## src/rtl/hex_tx_pkg.sv

```systemverilog
// Shared types and ASCII constants for the hex print sequencer.
package hex_tx_pkg;

  typedef enum logic [1:0] {
    IDLE  = 2'd0,
    DIGIT = 2'd1,
    CR    = 2'd2,
    LF    = 2'd3
  } state_t;

  localparam logic [7:0] ASCII_CR         = 8'h0D;
  localparam logic [7:0] ASCII_LF         = 8'h0A;
  localparam logic [7:0] ASCII_0          = 8'h30;
  localparam logic [7:0] ASCII_A_MINUS_10 = 8'h37;

endpackage

```

## src/rtl/hex_tx_sequencer_nibble2ascii.sv

```systemverilog
// Combinational nibble to uppercase ASCII hex digit converter.
import hex_tx_pkg::*;

module nibble2ascii (
  input  logic [3:0] i_nibble,
  output logic [7:0] o_ascii
);

  // Digits map from '0', letters from 'A' offset down by ten.
  always_comb begin
    o_ascii = 8'h00;
    if (i_nibble < 4'd10) begin
      o_ascii = ASCII_0 + {4'h0, i_nibble};
    end else begin
      o_ascii = ASCII_A_MINUS_10 + {4'h0, i_nibble};
    end
  end

endmodule

```

## src/rtl/hex_tx_sequencer.sv

```systemverilog
// Prints a captured binary word as ASCII hex (MSB nibble first), optionally
// followed by CR LF, over a valid/ready byte stream.
import hex_tx_pkg::*;

module hex_tx_sequencer #(
  parameter int NBYTES      = 2,
  parameter bit APPEND_CRLF = 1'b1
) (
  input  logic                clk,
  input  logic                rst,
  input  logic [NBYTES*8-1:0] in_data,
  input  logic                in_valid,
  output logic                in_ready,
  output logic [7:0]          out_data,
  output logic                out_valid,
  input  logic                out_ready,
  output logic                busy
);

  localparam int NDIGITS = NBYTES * 2;
  localparam int IDX_W   = (NDIGITS > 1) ? $clog2(NDIGITS) : 1;
  localparam logic [IDX_W-1:0] IDX_LAST = IDX_W'(NDIGITS - 1);
  localparam logic [IDX_W-1:0] IDX_ZERO = IDX_W'(0);
  localparam logic [IDX_W-1:0] IDX_ONE  = IDX_W'(1);

  state_t              r_state;
  logic [IDX_W-1:0]    r_idx;
  logic [NBYTES*8-1:0] r_word;
  logic                r_in_ready;
  logic                r_out_valid;
  logic                r_busy;
  logic [7:0]          r_out_data;

  state_t              w_nxt_state;
  logic [IDX_W-1:0]    w_nxt_idx;
  logic [NBYTES*8-1:0] w_nxt_word;
  logic                w_in_xfer;
  logic                w_out_xfer;
  logic [3:0]          w_nibble;
  logic [7:0]          w_ascii;
  logic [7:0]          w_nxt_out_data;

  assign w_in_xfer  = in_valid && r_in_ready;
  assign w_out_xfer = r_out_valid && out_ready;

  // Next-state logic; the output register is loaded from the next state so
  // the first digit appears one cycle after acceptance with no extra stage.
  always_comb begin
    w_nxt_state = r_state;
    w_nxt_idx   = r_idx;
    w_nxt_word  = r_word;
    case (r_state)
      IDLE: begin
        if (w_in_xfer) begin
          w_nxt_state = DIGIT;
          w_nxt_idx   = IDX_LAST;
          w_nxt_word  = in_data;
        end else begin
          w_nxt_state = IDLE;
        end
      end
      DIGIT: begin
        if (w_out_xfer) begin
          if (r_idx != IDX_ZERO) begin
            w_nxt_idx = r_idx - IDX_ONE;
          end else begin
            w_nxt_state = APPEND_CRLF ? CR : IDLE;
          end
        end else begin
          w_nxt_state = DIGIT;
        end
      end
      CR: begin
        if (w_out_xfer) begin
          w_nxt_state = LF;
        end else begin
          w_nxt_state = CR;
        end
      end
      LF: begin
        if (w_out_xfer) begin
          w_nxt_state = IDLE;
        end else begin
          w_nxt_state = LF;
        end
      end
      default: w_nxt_state = IDLE;
    endcase
  end

  assign w_nibble = w_nxt_word[{w_nxt_idx, 2'b00} +: 4];

  nibble2ascii u_nibble2ascii (
    .i_nibble (w_nibble),
    .o_ascii  (w_ascii)
  );

  // Character selection for the upcoming output cycle.
  always_comb begin
    w_nxt_out_data = 8'h00;
    case (w_nxt_state)
      DIGIT:   w_nxt_out_data = w_ascii;
      CR:      w_nxt_out_data = ASCII_CR;
      LF:      w_nxt_out_data = ASCII_LF;
      default: w_nxt_out_data = 8'h00;
    endcase
  end

  // State, captured word and registered handshake outputs.
  always_ff @(posedge clk) begin
    if (rst) begin
      r_state     <= IDLE;
      r_idx       <= IDX_ZERO;
      r_word      <= '0;
      r_in_ready  <= 1'b1;
      r_out_valid <= 1'b0;
      r_busy      <= 1'b0;
      r_out_data  <= 8'h00;
    end else begin
      r_state     <= w_nxt_state;
      r_idx       <= w_nxt_idx;
      r_word      <= w_nxt_word;
      r_in_ready  <= (w_nxt_state == IDLE);
      r_out_valid <= (w_nxt_state != IDLE);
      r_busy      <= (w_nxt_state != IDLE);
      r_out_data  <= w_nxt_out_data;
    end
  end

  assign in_ready  = r_in_ready;
  assign out_valid = r_out_valid;
  assign busy      = r_busy;
  assign out_data  = r_out_data;

endmodule

```

## config.mk

```make
export PLATFORM = asap7
export DESIGN_NAME = hex_tx_sequencer
export DESIGN_NICKNAME = d
export VERILOG_FILES = /design/src/rtl/hex_tx_pkg.sv /design/src/rtl/hex_tx_sequencer_nibble2ascii.sv /design/src/rtl/hex_tx_sequencer.sv
export SDC_FILE = /design/constraint.sdc
export NUM_CORES = 1
export LEC_CHECK = 0
export BUFFER_PORTS_ARGS = -buffer_cell BUFx4_ASAP7_75t_R
export CORE_UTILIZATION = 56
export CORNER = TC
export DETAILED_ROUTE_END_ITERATION = 10
export GPL_TIMING_DRIVEN = 0
export PLACE_DENSITY = 0.81
export SKIP_CTS_REPAIR_TIMING = 1
export SYNTH_ARGS = -nofsm -noshare
export SYNTH_HDL_FRONTEND = slang
export SYNTH_HIERARCHICAL = 1
export SYNTH_MINIMUM_KEEP_SIZE = 0
export SYNTH_SLANG_ARGS = --single-unit
```

## constraint.sdc

```tcl
# times in ps, capacitances in fF
create_clock -name clk -period 530 [get_ports clk]
set_input_delay 106 -clock clk [delete_from_list [all_inputs] [get_ports clk]]
set_output_delay 106 -clock clk [all_outputs]
set_load 1 [all_outputs]
```

## asap7_excerpts/config.mk

```make
# Some lines of asap7/config.mk
# The design's config.mk overrides what is set with ?=.
export DONT_USE_CELLS          = *x1p*_ASAP7* *xp*_ASAP7*
export DONT_USE_CELLS          += SDF* ICG*
export IO_PLACER_H             ?= M4
export IO_PLACER_V             ?= M5
export PLACE_DENSITY ?= 0.60
export MIN_ROUTING_LAYER       ?= M2
export MIN_CLK_ROUTING_LAYER   ?= M4
export MAX_ROUTING_LAYER       ?= M7
```

## asap7_excerpts/tech.lef

```lef
# Some lines of asap7/lef/asap7_tech_1x_201209.lef
LAYER M1
  TYPE ROUTING ;
  DIRECTION VERTICAL ;
  PITCH 0.036 ;
  WIDTH 0.018 ;
END M1
LAYER M2
  TYPE ROUTING ;
  DIRECTION HORIZONTAL ;
  WIDTH 0.018 ;
  PITCH 0.045 0.036 ;
END M2
LAYER M3
  TYPE ROUTING ;
  DIRECTION VERTICAL ;
  PITCH 0.036 ;
  WIDTH 0.018 ;
END M3
LAYER M4
  TYPE ROUTING ;
  DIRECTION HORIZONTAL ;
  PITCH 0.048 ;
  WIDTH 0.024 ;
END M4
LAYER M5
  TYPE ROUTING ;
  DIRECTION VERTICAL ;
  PITCH 0.048 ;
  WIDTH 0.024 ;
END M5
LAYER M6
  TYPE ROUTING ;
  DIRECTION HORIZONTAL ;
  PITCH 0.064 ;
  WIDTH 0.032 ;
END M6
LAYER M7
  TYPE ROUTING ;
  DIRECTION VERTICAL ;
  PITCH 0.064 ;
  WIDTH 0.032 ;
  TYPE ROUTING ;
  DIRECTION VERTICAL ;
END M7
# Some lines of asap7/lef/asap7sc7p5t_28_R_1x_220121a.lef
SITE asap7sc7p5t
  CLASS CORE ;
  SIZE 0.054 BY 0.270 ;
END asap7sc7p5t
```

## asap7_excerpts/setRC.tcl

```tcl
# Some lines of asap7/setRC.tcl
# Resistance in kohm and capacitance in fF, per um of wire. Final timing uses extracted values instead.
set_layer_rc -layer M2 -resistance 4.62311E-02 -capacitance 1.84542E-01
set_layer_rc -layer M3 -resistance 3.63251E-02 -capacitance 1.53955E-01
set_layer_rc -layer M4 -resistance 2.03083E-02 -capacitance 1.89434E-01
set_layer_rc -layer M5 -resistance 1.93005E-02 -capacitance 1.71593E-01
set_layer_rc -layer M6 -resistance 1.18619E-02 -capacitance 1.76146E-01
set_layer_rc -layer M7 -resistance 1.25311E-02 -capacitance 1.47030E-01
set_wire_rc -signal -resistance 3.23151E-02 -capacitance 1.73323E-01
set_wire_rc -clock -resistance 5.13971E-02 -capacitance 1.44549E-01
```

## asap7_excerpts/cells.lib

```liberty
/* Excerpt of the cell library that the flow read, with its values unchanged. It holds, for a
   selection of cell families, the type with the most instances after synthesis. Some cells of the
   worst setup path after layout are included. Some of that path's arcs have their delay table, with
   only the index points near the path's slews and loads. Where several tables fit an arc's edges,
   the slowest sets its delay; tables that set no delay on this path are left out. The other tables
   are samples, cut to their first index points. Units and nominal conditions, the same in each
   file, are given once. Other cells, attributes and tables are omitted. */
/* asap7/lib/NLDM/asap7sc7p5t_INVBUF_RVT_TT_nldm_220122.lib.gz */
library (asap7sc7p5t_INVBUF_RVT_TT_nldm_211120) {
  delay_model : table_lookup;
  capacitive_load_unit (1,ff);
  leakage_power_unit : "1pW";
  time_unit : "1ps";
  voltage_unit : "1V";
  input_threshold_pct_fall : 50;
  input_threshold_pct_rise : 50;
  nom_temperature : 25;
  nom_voltage : 0.7;
  output_threshold_pct_fall : 50;
  output_threshold_pct_rise : 50;
  slew_lower_threshold_pct_fall : 10;
  slew_lower_threshold_pct_rise : 10;
  slew_upper_threshold_pct_fall : 90;
  slew_upper_threshold_pct_rise : 90;
  operating_conditions (PVT_0P7V_25C) {
    process : 1;
    temperature : 25;
    voltage : 0.7;
  }
  lu_table_template (delay_template_7x7_x1) {
    variable_1 : input_net_transition;
    variable_2 : total_output_net_capacitance;
  }
  cell (BUFx6f_ASAP7_75t_R) {
    area : 0.1458;
    pin (Y) {
      direction : output;
      function : "A";
      timing () {
        related_pin : "A";
        timing_sense : positive_unate;
        timing_type : combinational;
        cell_fall (delay_template_7x7_x1) {
          index_1 ("10, 20, 40");
          index_2 ("2.88, 5.76, 11.52");
          values ( \
            "17.6858, 19.9362, 23.7036", \
            "21.2604, 23.4789, 27.2467", \
            "27.2737, 29.6023, 33.501" \
          );
        }
      }
    }
    pin (A) {
      direction : input;
      capacitance : 1.20287;
      rise_capacitance : 1.20169;
      fall_capacitance : 1.20287;
    }
  }
  cell (INVx1_ASAP7_75t_R) {
    area : 0.04374;
    leakage_power () {
      value : 51.1588;
    }
    pin (Y) {
      direction : output;
      function : "!A";
      timing () {
        related_pin : "A";
        timing_sense : negative_unate;
        timing_type : combinational;
        cell_rise (delay_template_7x7_x1) {
          index_1 ("5, 10");
          index_2 ("0.72, 1.44");
          values ( \
            "6.90715, 9.84125", \
            "8.69936, 11.6159" \
          );
        }
      }
    }
    pin (A) {
      direction : input;
      capacitance : 0.619928;
      rise_capacitance : 0.619928;
      fall_capacitance : 0.619647;
    }
  }
  cell (INVx2_ASAP7_75t_R) {
    area : 0.05832;
    pin (Y) {
      direction : output;
      function : "!A";
      timing () {
        related_pin : "A";
        timing_sense : negative_unate;
        timing_type : combinational;
        cell_fall (delay_template_7x7_x1) {
          index_1 ("40, 80");
          index_2 ("1.44, 2.88");
          values ( \
            "12.5998, 17.2747", \
            "16.4394, 22.9061" \
          );
        }
      }
    }
    pin (A) {
      direction : input;
      capacitance : 1.19281;
      rise_capacitance : 1.19281;
      fall_capacitance : 1.19161;
    }
  }
}
/* asap7/lib/NLDM/asap7sc7p5t_OA_RVT_TT_nldm_211120.lib.gz */
library (asap7sc7p5t_OA_RVT_TT_nldm_211120) {
  lu_table_template (delay_template_7x7_x1) {
    variable_1 : input_net_transition;
    variable_2 : total_output_net_capacitance;
  }
  cell (OA33x2_ASAP7_75t_R) {
    area : 0.1458;
    pin (Y) {
      direction : output;
      function : "(A1 * B1) + (A1 * B2) + (A1 * B3) + (A2 * B1) + (A2 * B2) + (A2 * B3) + (A3 * B1) + (A3 * B2) + (A3 * B3)";
      timing () {
        related_pin : "A2";
        timing_sense : positive_unate;
        timing_type : combinational;
        when : "(!A1 * !A3 * B1 * B2 * !B3)";
        cell_fall (delay_template_7x7_x1) {
          index_1 ("5, 10");
          index_2 ("2.88, 5.76");
          values ( \
            "44.6858, 51.7452", \
            "45.9454, 53.0047" \
          );
        }
      }
    }
    pin (A1) {
      direction : input;
      capacitance : 0.515753;
      rise_capacitance : 0.514662;
      fall_capacitance : 0.515753;
    }
    pin (A2) {
      direction : input;
      capacitance : 0.48583;
      rise_capacitance : 0.485662;
      fall_capacitance : 0.48583;
    }
    pin (A3) {
      direction : input;
      capacitance : 0.550441;
      rise_capacitance : 0.550441;
      fall_capacitance : 0.542325;
    }
    pin (B1) {
      direction : input;
      capacitance : 0.548862;
      rise_capacitance : 0.542204;
      fall_capacitance : 0.548862;
    }
    pin (B2) {
      direction : input;
      capacitance : 0.529477;
      rise_capacitance : 0.523127;
      fall_capacitance : 0.529477;
    }
    pin (B3) {
      direction : input;
      capacitance : 0.585068;
      rise_capacitance : 0.585068;
      fall_capacitance : 0.585057;
    }
  }
}
/* asap7/lib/NLDM/asap7sc7p5t_SEQ_RVT_TT_nldm_220123.lib */
library (asap7sc7p5t_SEQ_RVT_TT_nldm_220123) {
  lu_table_template (delay_template_7x7) {
    variable_1 : input_net_transition;
    variable_2 : total_output_net_capacitance;
  }
  power_lut_template (passive_power_template_7x1) {
    variable_1 : input_transition_time;
  }
  cell (DFFHQNx1_ASAP7_75t_R) {
    area : 0.2916;
    leakage_power () {
      value : 229.737;
    }
    pin (QN) {
      direction : output;
      function : "IQN";
      timing () {
        related_pin : "CLK";
        timing_sense : non_unate;
        timing_type : rising_edge;
        cell_rise (delay_template_7x7) {
          index_1 ("20, 40");
          index_2 ("2.88, 5.76, 11.52");
          values ( \
            "64.6866, 77.9935, 101.628", \
            "70.0953, 83.3979, 107.046" \
          );
        }
      }
    }
    pin (CLK) {
      direction : input;
      capacitance : 0.474736;
      rise_capacitance : 0.474467;
      fall_capacitance : 0.474736;
      internal_power () {
        when : "(!D * !QN)";
        fall_power (passive_power_template_7x1) {
          index_1 ("5, 10, 20");
          values ( \
            "0.573837, 0.570405, 0.564506" \
          );
        }
      }
    }
    pin (D) {
      direction : input;
      capacitance : 0.558822;
      rise_capacitance : 0.558822;
      fall_capacitance : 0.555706;
    }
    ff (IQN,IQNN) {
      clocked_on : "CLK";
      next_state : "!D";
    }
  }
}
/* asap7/lib/NLDM/asap7sc7p5t_SIMPLE_RVT_TT_nldm_211120.lib.gz */
library (asap7sc7p5t_SIMPLE_RVT_TT_nldm_211120) {
  lu_table_template (delay_template_7x7_x1) {
    variable_1 : input_net_transition;
    variable_2 : total_output_net_capacitance;
  }
  cell (AND3x2_ASAP7_75t_R) {
    area : 0.10206;
    pin (Y) {
      direction : output;
      function : "(A * B * C)";
      timing () {
        related_pin : "A";
        timing_sense : positive_unate;
        timing_type : combinational;
        cell_rise (delay_template_7x7_x1) {
          index_1 ("5, 10, 20");
          index_2 ("1.44, 2.88");
          values ( \
            "26.8962, 31.1326", \
            "28.2226, 32.5626", \
            "31.0709, 35.2807" \
          );
        }
      }
    }
    pin (A) {
      direction : input;
      capacitance : 0.590458;
      rise_capacitance : 0.589166;
      fall_capacitance : 0.590458;
    }
    pin (B) {
      direction : input;
      capacitance : 0.550805;
      rise_capacitance : 0.550805;
      fall_capacitance : 0.539369;
    }
    pin (C) {
      direction : input;
      capacitance : 0.584114;
      rise_capacitance : 0.584114;
      fall_capacitance : 0.571866;
    }
  }
  cell (NAND2x1_ASAP7_75t_R) {
    area : 0.08748;
    leakage_power () {
      value : 91.2355;
    }
    pin (Y) {
      direction : output;
      function : "(!A) + (!B)";
    }
    pin (A) {
      direction : input;
      capacitance : 0.990183;
      rise_capacitance : 0.990183;
      fall_capacitance : 0.953971;
    }
    pin (B) {
      direction : input;
      capacitance : 0.990331;
      rise_capacitance : 0.988843;
      fall_capacitance : 0.990331;
    }
  }
  cell (OR4x1_ASAP7_75t_R) {
    area : 0.10206;
    pin (Y) {
      direction : output;
      function : "(A) + (B) + (C) + (D)";
      timing () {
        related_pin : "C";
        timing_sense : positive_unate;
        timing_type : combinational;
        cell_fall (delay_template_7x7_x1) {
          index_1 ("10, 20, 40");
          index_2 ("2.88, 5.76, 11.52");
          values ( \
            "47.6996, 58.7343, 78.4318", \
            "49.7185, 60.7637, 80.4681", \
            "53.553, 64.5761, 84.3151" \
          );
        }
      }
    }
    pin (A) {
      direction : input;
      capacitance : 0.596175;
      rise_capacitance : 0.596175;
      fall_capacitance : 0.592498;
    }
    pin (B) {
      direction : input;
      capacitance : 0.551855;
      rise_capacitance : 0.541074;
      fall_capacitance : 0.551855;
    }
    pin (C) {
      direction : input;
      capacitance : 0.547777;
      rise_capacitance : 0.537029;
      fall_capacitance : 0.547777;
    }
    pin (D) {
      direction : input;
      capacitance : 0.567232;
      rise_capacitance : 0.554792;
      fall_capacitance : 0.567232;
    }
  }
}
```

**Use of the excerpt's cells after synthesis**

Cells by type:

| library cell | count | total area (um^2) |
|---|---|---|
| DFFHQNx1 | 30 | 8.748 |
| INVx1 | 24 | 1.050 |
| NAND2x1 | 18 | 1.575 |
| AND3x2 | 4 | 0.408 |
| INVx2 | 3 | 0.175 |
| OA33x2 | 2 | 0.292 |
| OR4x1 | 2 | 0.204 |
| BUFx6f | 1 | 0.146 |
| other types (24) | 89 | 9.156 |
| total | 173 | 21.753 |

**Slew, load and delay along the final worst setup path**

Extracted parasitics: loads include the wires, and delays are computed at the effective capacitance, not at the whole load.

- Path kind: reg-to-reg
- Clock arrival at the launching flip-flop: 50.0 ps

Arc by arc:

| library cell | arc | transitions | input wire delay (ps) | input transition (ps) | load (fF) | cell delay (ps) | arrival at the output (ps) |
|---|---|---|---|---|---|---|---|
| DFFHQNx1 | CLK to QN | rise to rise | 0.0 | 28.8 | 5.42 | 78.6 | 128.6 |
| INVx2 | A to Y | rise to fall | 0.5 | 59.8 | 1.46 | 14.5 | 143.7 |
| OR4x1 | C to Y | fall to fall | 0.1 | 16.7 | 5.02 | 56.8 | 200.5 |
| BUFx2 | A to Y | fall to fall | 1.0 | 45.4 | 10.05 | 45.8 | 247.4 |
| AND3x1 | B to Y | fall to fall | 2.9 | 42.7 | 0.54 | 24.6 | 274.9 |
| OA33x2 | A2 to Y | fall to fall | 0.0 | 8.0 | 3.71 | 47.1 | 322.0 |
| OA21x2 | A2 to Y | fall to fall | 1.0 | 26.3 | 1.34 | 29.9 | 352.9 |
| BUFx6f | A to Y | fall to fall | 0.1 | 11.1 | 2.88 | 18.1 | 371.1 |
| INVx1 | A to Y | fall to rise | 0.1 | 7.9 | 1.25 | 10.1 | 381.2 |
| BUFx2 | A to Y | rise to rise | 0.0 | 13.8 | 0.67 | 18.4 | 399.6 |
| AND3x2 | A to Y | rise to rise | 0.1 | 7.4 | 0.63 | 25.1 | 424.8 |

- Arrival time: 424.8 ps
- Required time: 568.7 ps
- Slack: 143.8 ps

==> reports/qor.txt <==
DR iter-0 viols: 59
DP HPWL: 305 um
register area share after synthesis: 40.2%
wire length per cell: 1.52 um
Setup crit end kind: register
wirelength, routed: 386 um
PwrDens: 7190 mW/mm2
Vias/cell: 6.36
total power: 192 uW
Yosys top cell by area: DFFHQNx1
proportion of layout cells with a drive suffix above 1: 46.2%
outcome: completed
pin count of the biggest net entering global routing: 11
1st-pass router iterations: 4
Area contributors post-synth: DFFHQNx1 40%, NAND2x1 7.2%, OA211x2 6.4%
Worst-Margin Slew: 60.4 ps
via count: 1616
Remaining DRCs: 0
Synth top area share: 40.2%
CP Max Fanout: 10
Final setup violation count: 0
clock buffer depth: 2
core outline area: 36.6 um2
Initial Util: 59.5%
FF/Latch Area: 8.75 um2
CP arrival: 425 ps
max-cap viol count: 0
number of port buffers: 29
area taken by multi-input logic gates: 10.8 um2
Leakage: 23.8 nW
Worst EP required: 569 ps
clock sinks: 30
final hold slack: 66.4 ps
critical path type: register to register
GPL Wtd Cong: 0.482
clock latency on the worst-skew pair: 50 ps
Root Buffer: BUFx2
RSZ-0062 raised after global routing: no
Post-Syn Area per Cell: 0.126 um2
Tcrit/Tclk final: 72.9%
CP startpoint kind: register
gr ovfl total: 0
Final Skew: 4.17 ps
die height: 8.23 um
post-route setup TNS: 0 ps
antenna fix cells: 0
die area: 67.8 um2
Synth Instances: 173
synthesized cell area: 21.8 um2
Warnings, synthesis: 33
Site Rows: 22
Final Hold Viols: 0
htree depth: 2
GRT Overall Usage: 7.58%
VDD IR max: 1.96 mV
CTS Buf Count: 5
Final #Nets: 229
fill cell count: 207
Fmax: 2590 MHz
die extent in x: 8.23 um
layout overhead on the synthesized area: 22.8%
I/O pins: 31
Min-Delay Path Class: register to register
min cycle time layout: 386 ps
CTS tree: done
Worst-path clk slew: 29 ps
fin. max-slew vios: 0
syn nets: 193
Slew headroom: 81.1%
Yosys cell types: 32
register bit total from synthesis: 30
vias in the first global route: 1486
wire length of the first global-routing pass: 641 um
post-route ant nets: 0
[power breakdown]
| group | switching (mW) | total (mW) | internal [mW] |
|---|---|---|---|
| logic | 0.0317 | 0.0661 | 0.0344 |
| registers | 0.00473 | 0.0838 | 0.0791 |
| clock network | 0.0225 | 0.0423 | 0.0198 |
| total | 0.0589 | 0.192 | 0.133 |
[cell type report]
type	instances	area share, %
Sequential cell	30	32.8
Inverter	27	4.59
Timing Repair Buffer	29	11.1
Buffer	12	3.60
Tie cell	1	0.164
Clock buffer	8	2.67
Tap cell	44	4.80
Multi-Input combinational cell	103	40.3
[through the flow]
stage / util (%) / instance area [um2] / cells / worst slack, ps
after floorplan: - / 21.8 / 173 / 144
after global placement: 71.1 / 26.0 / 246 / 102
after detailed placement: 71.1 / 26.0 / 246 / 99.4
after CTS: 73.0 / 26.7 / 254 / 148
after global routing: 73.0 / 26.7 / 254 / 136
final: 73.0 / 26.7 / 254 / 144
[sequential cells by signal (all words and copies together), names as in the netlist]
| name | count |
|---|---|
| busy | 1 |
| in_ready | 1 |
| out_data | 8 |
| r_idx | 2 |
| r_state | 2 |
| r_word | 16 |
[layer usage]
metal | wire (um) | global-route usage (%) | part of all wire [%] | up-vias
M2 | 143 | 16.0 | 37 | 837
M1 | - | - | - | 654
M7 | 0 | 0 | 0 | -
M5 | 18 | 3.41 | 4.7 | 0
M6 | 0 | 0 | 0 | 0
M3 | 179 | 14.3 | 46 | 104
M4 | 45 | 3.62 | 12 | 21
[Yosys cell counts]
cell type and count:
AOI21x1 9, AND2x2 11, AND5x1 1, OA33x2 2, OA22x2 1, OR4x1 2
INVx2 3, AO32x2 2, OR2x2 2, AND3x1 5, AO32x1 2, BUFx6f 1
INVx1 24, NAND2x1 18, AO21x1 9, BUFx2 10, OA211x2 12, OR3x1 2
XNOR2x1 1, AND4x2 1, BUFx3 1, AOI211x1 1, AND3x2 4, NOR2x1 2
TIELOx1 1, OR4x2 1, AOI22x1 2, NOR2x2 2, DFFHQNx1 30, OAI22x1 2
OA21x2 7, AND4x1 2
[cell families (layout without fill, tap and decap cells)]
kind of cell | after synthesis | after routing | share of synthesized area [%]
AOI/OAI and AO/OA | 49 | 49 | 25.9
xor gates and xnor gates | 1 | 1 | 0.804
buffers and inverters | 39 | 76 | 10.1
DFF | 30 | 30 | 40.2
other | 1 | 1 | 0.201
and+or+nand+nor | 53 | 53 | 22.8
[critical path, stage by stage, from the launching register on]
cell and delay [ps]:
DFFHQNx1 79, INVx2 15, OR4x1 57, BUFx2 46, AND3x1 25, OA33x2 47, OA21x2 30, BUFx6f 18
INVx1 10, BUFx2 18, AND3x2 25
[cell usage in the layout, fill, tap and decap left out, drive strengths merged, types with 3 or more instances in the layout]
cell type | Yosys | final
BUF | 12 | 49
DFFHQN | 30 | 30
INV | 27 | 27
NAND2 | 18 | 18
OA211 | 12 | 12
AND2 | 11 | 11
AO21 | 9 | 9
AOI21 | 9 | 9
AND3 | 9 | 9
OA21 | 7 | 7
AO32 | 4 | 4
NOR2 | 4 | 4
AND4 | 3 | 3
OR4 | 3 | 3
[path summary, 6_finish.rpt]
| check | startpoint | end | slack (ps) | depth (start not counted) |
|---|---|---|---|---|
| setup reg to reg | r_state[1]$_SDFF_PP0_ | out_data[5]$_SDFF_PP0_ | 144 | 10 |
| setup / recovery | r_state[1]$_SDFF_PP0_ | out_data[5]$_SDFF_PP0_ | 144 | 10 |
| hold / removal | r_word[12]$_SDFF_PP0_ | r_word[12]$_SDFF_PP0_ | 66 | 2 |
| hold reg to reg | r_word[12]$_SDFF_PP0_ | r_word[12]$_SDFF_PP0_ | 66 | 2 |
Note: power is estimated with default switching activity, not from simulation.
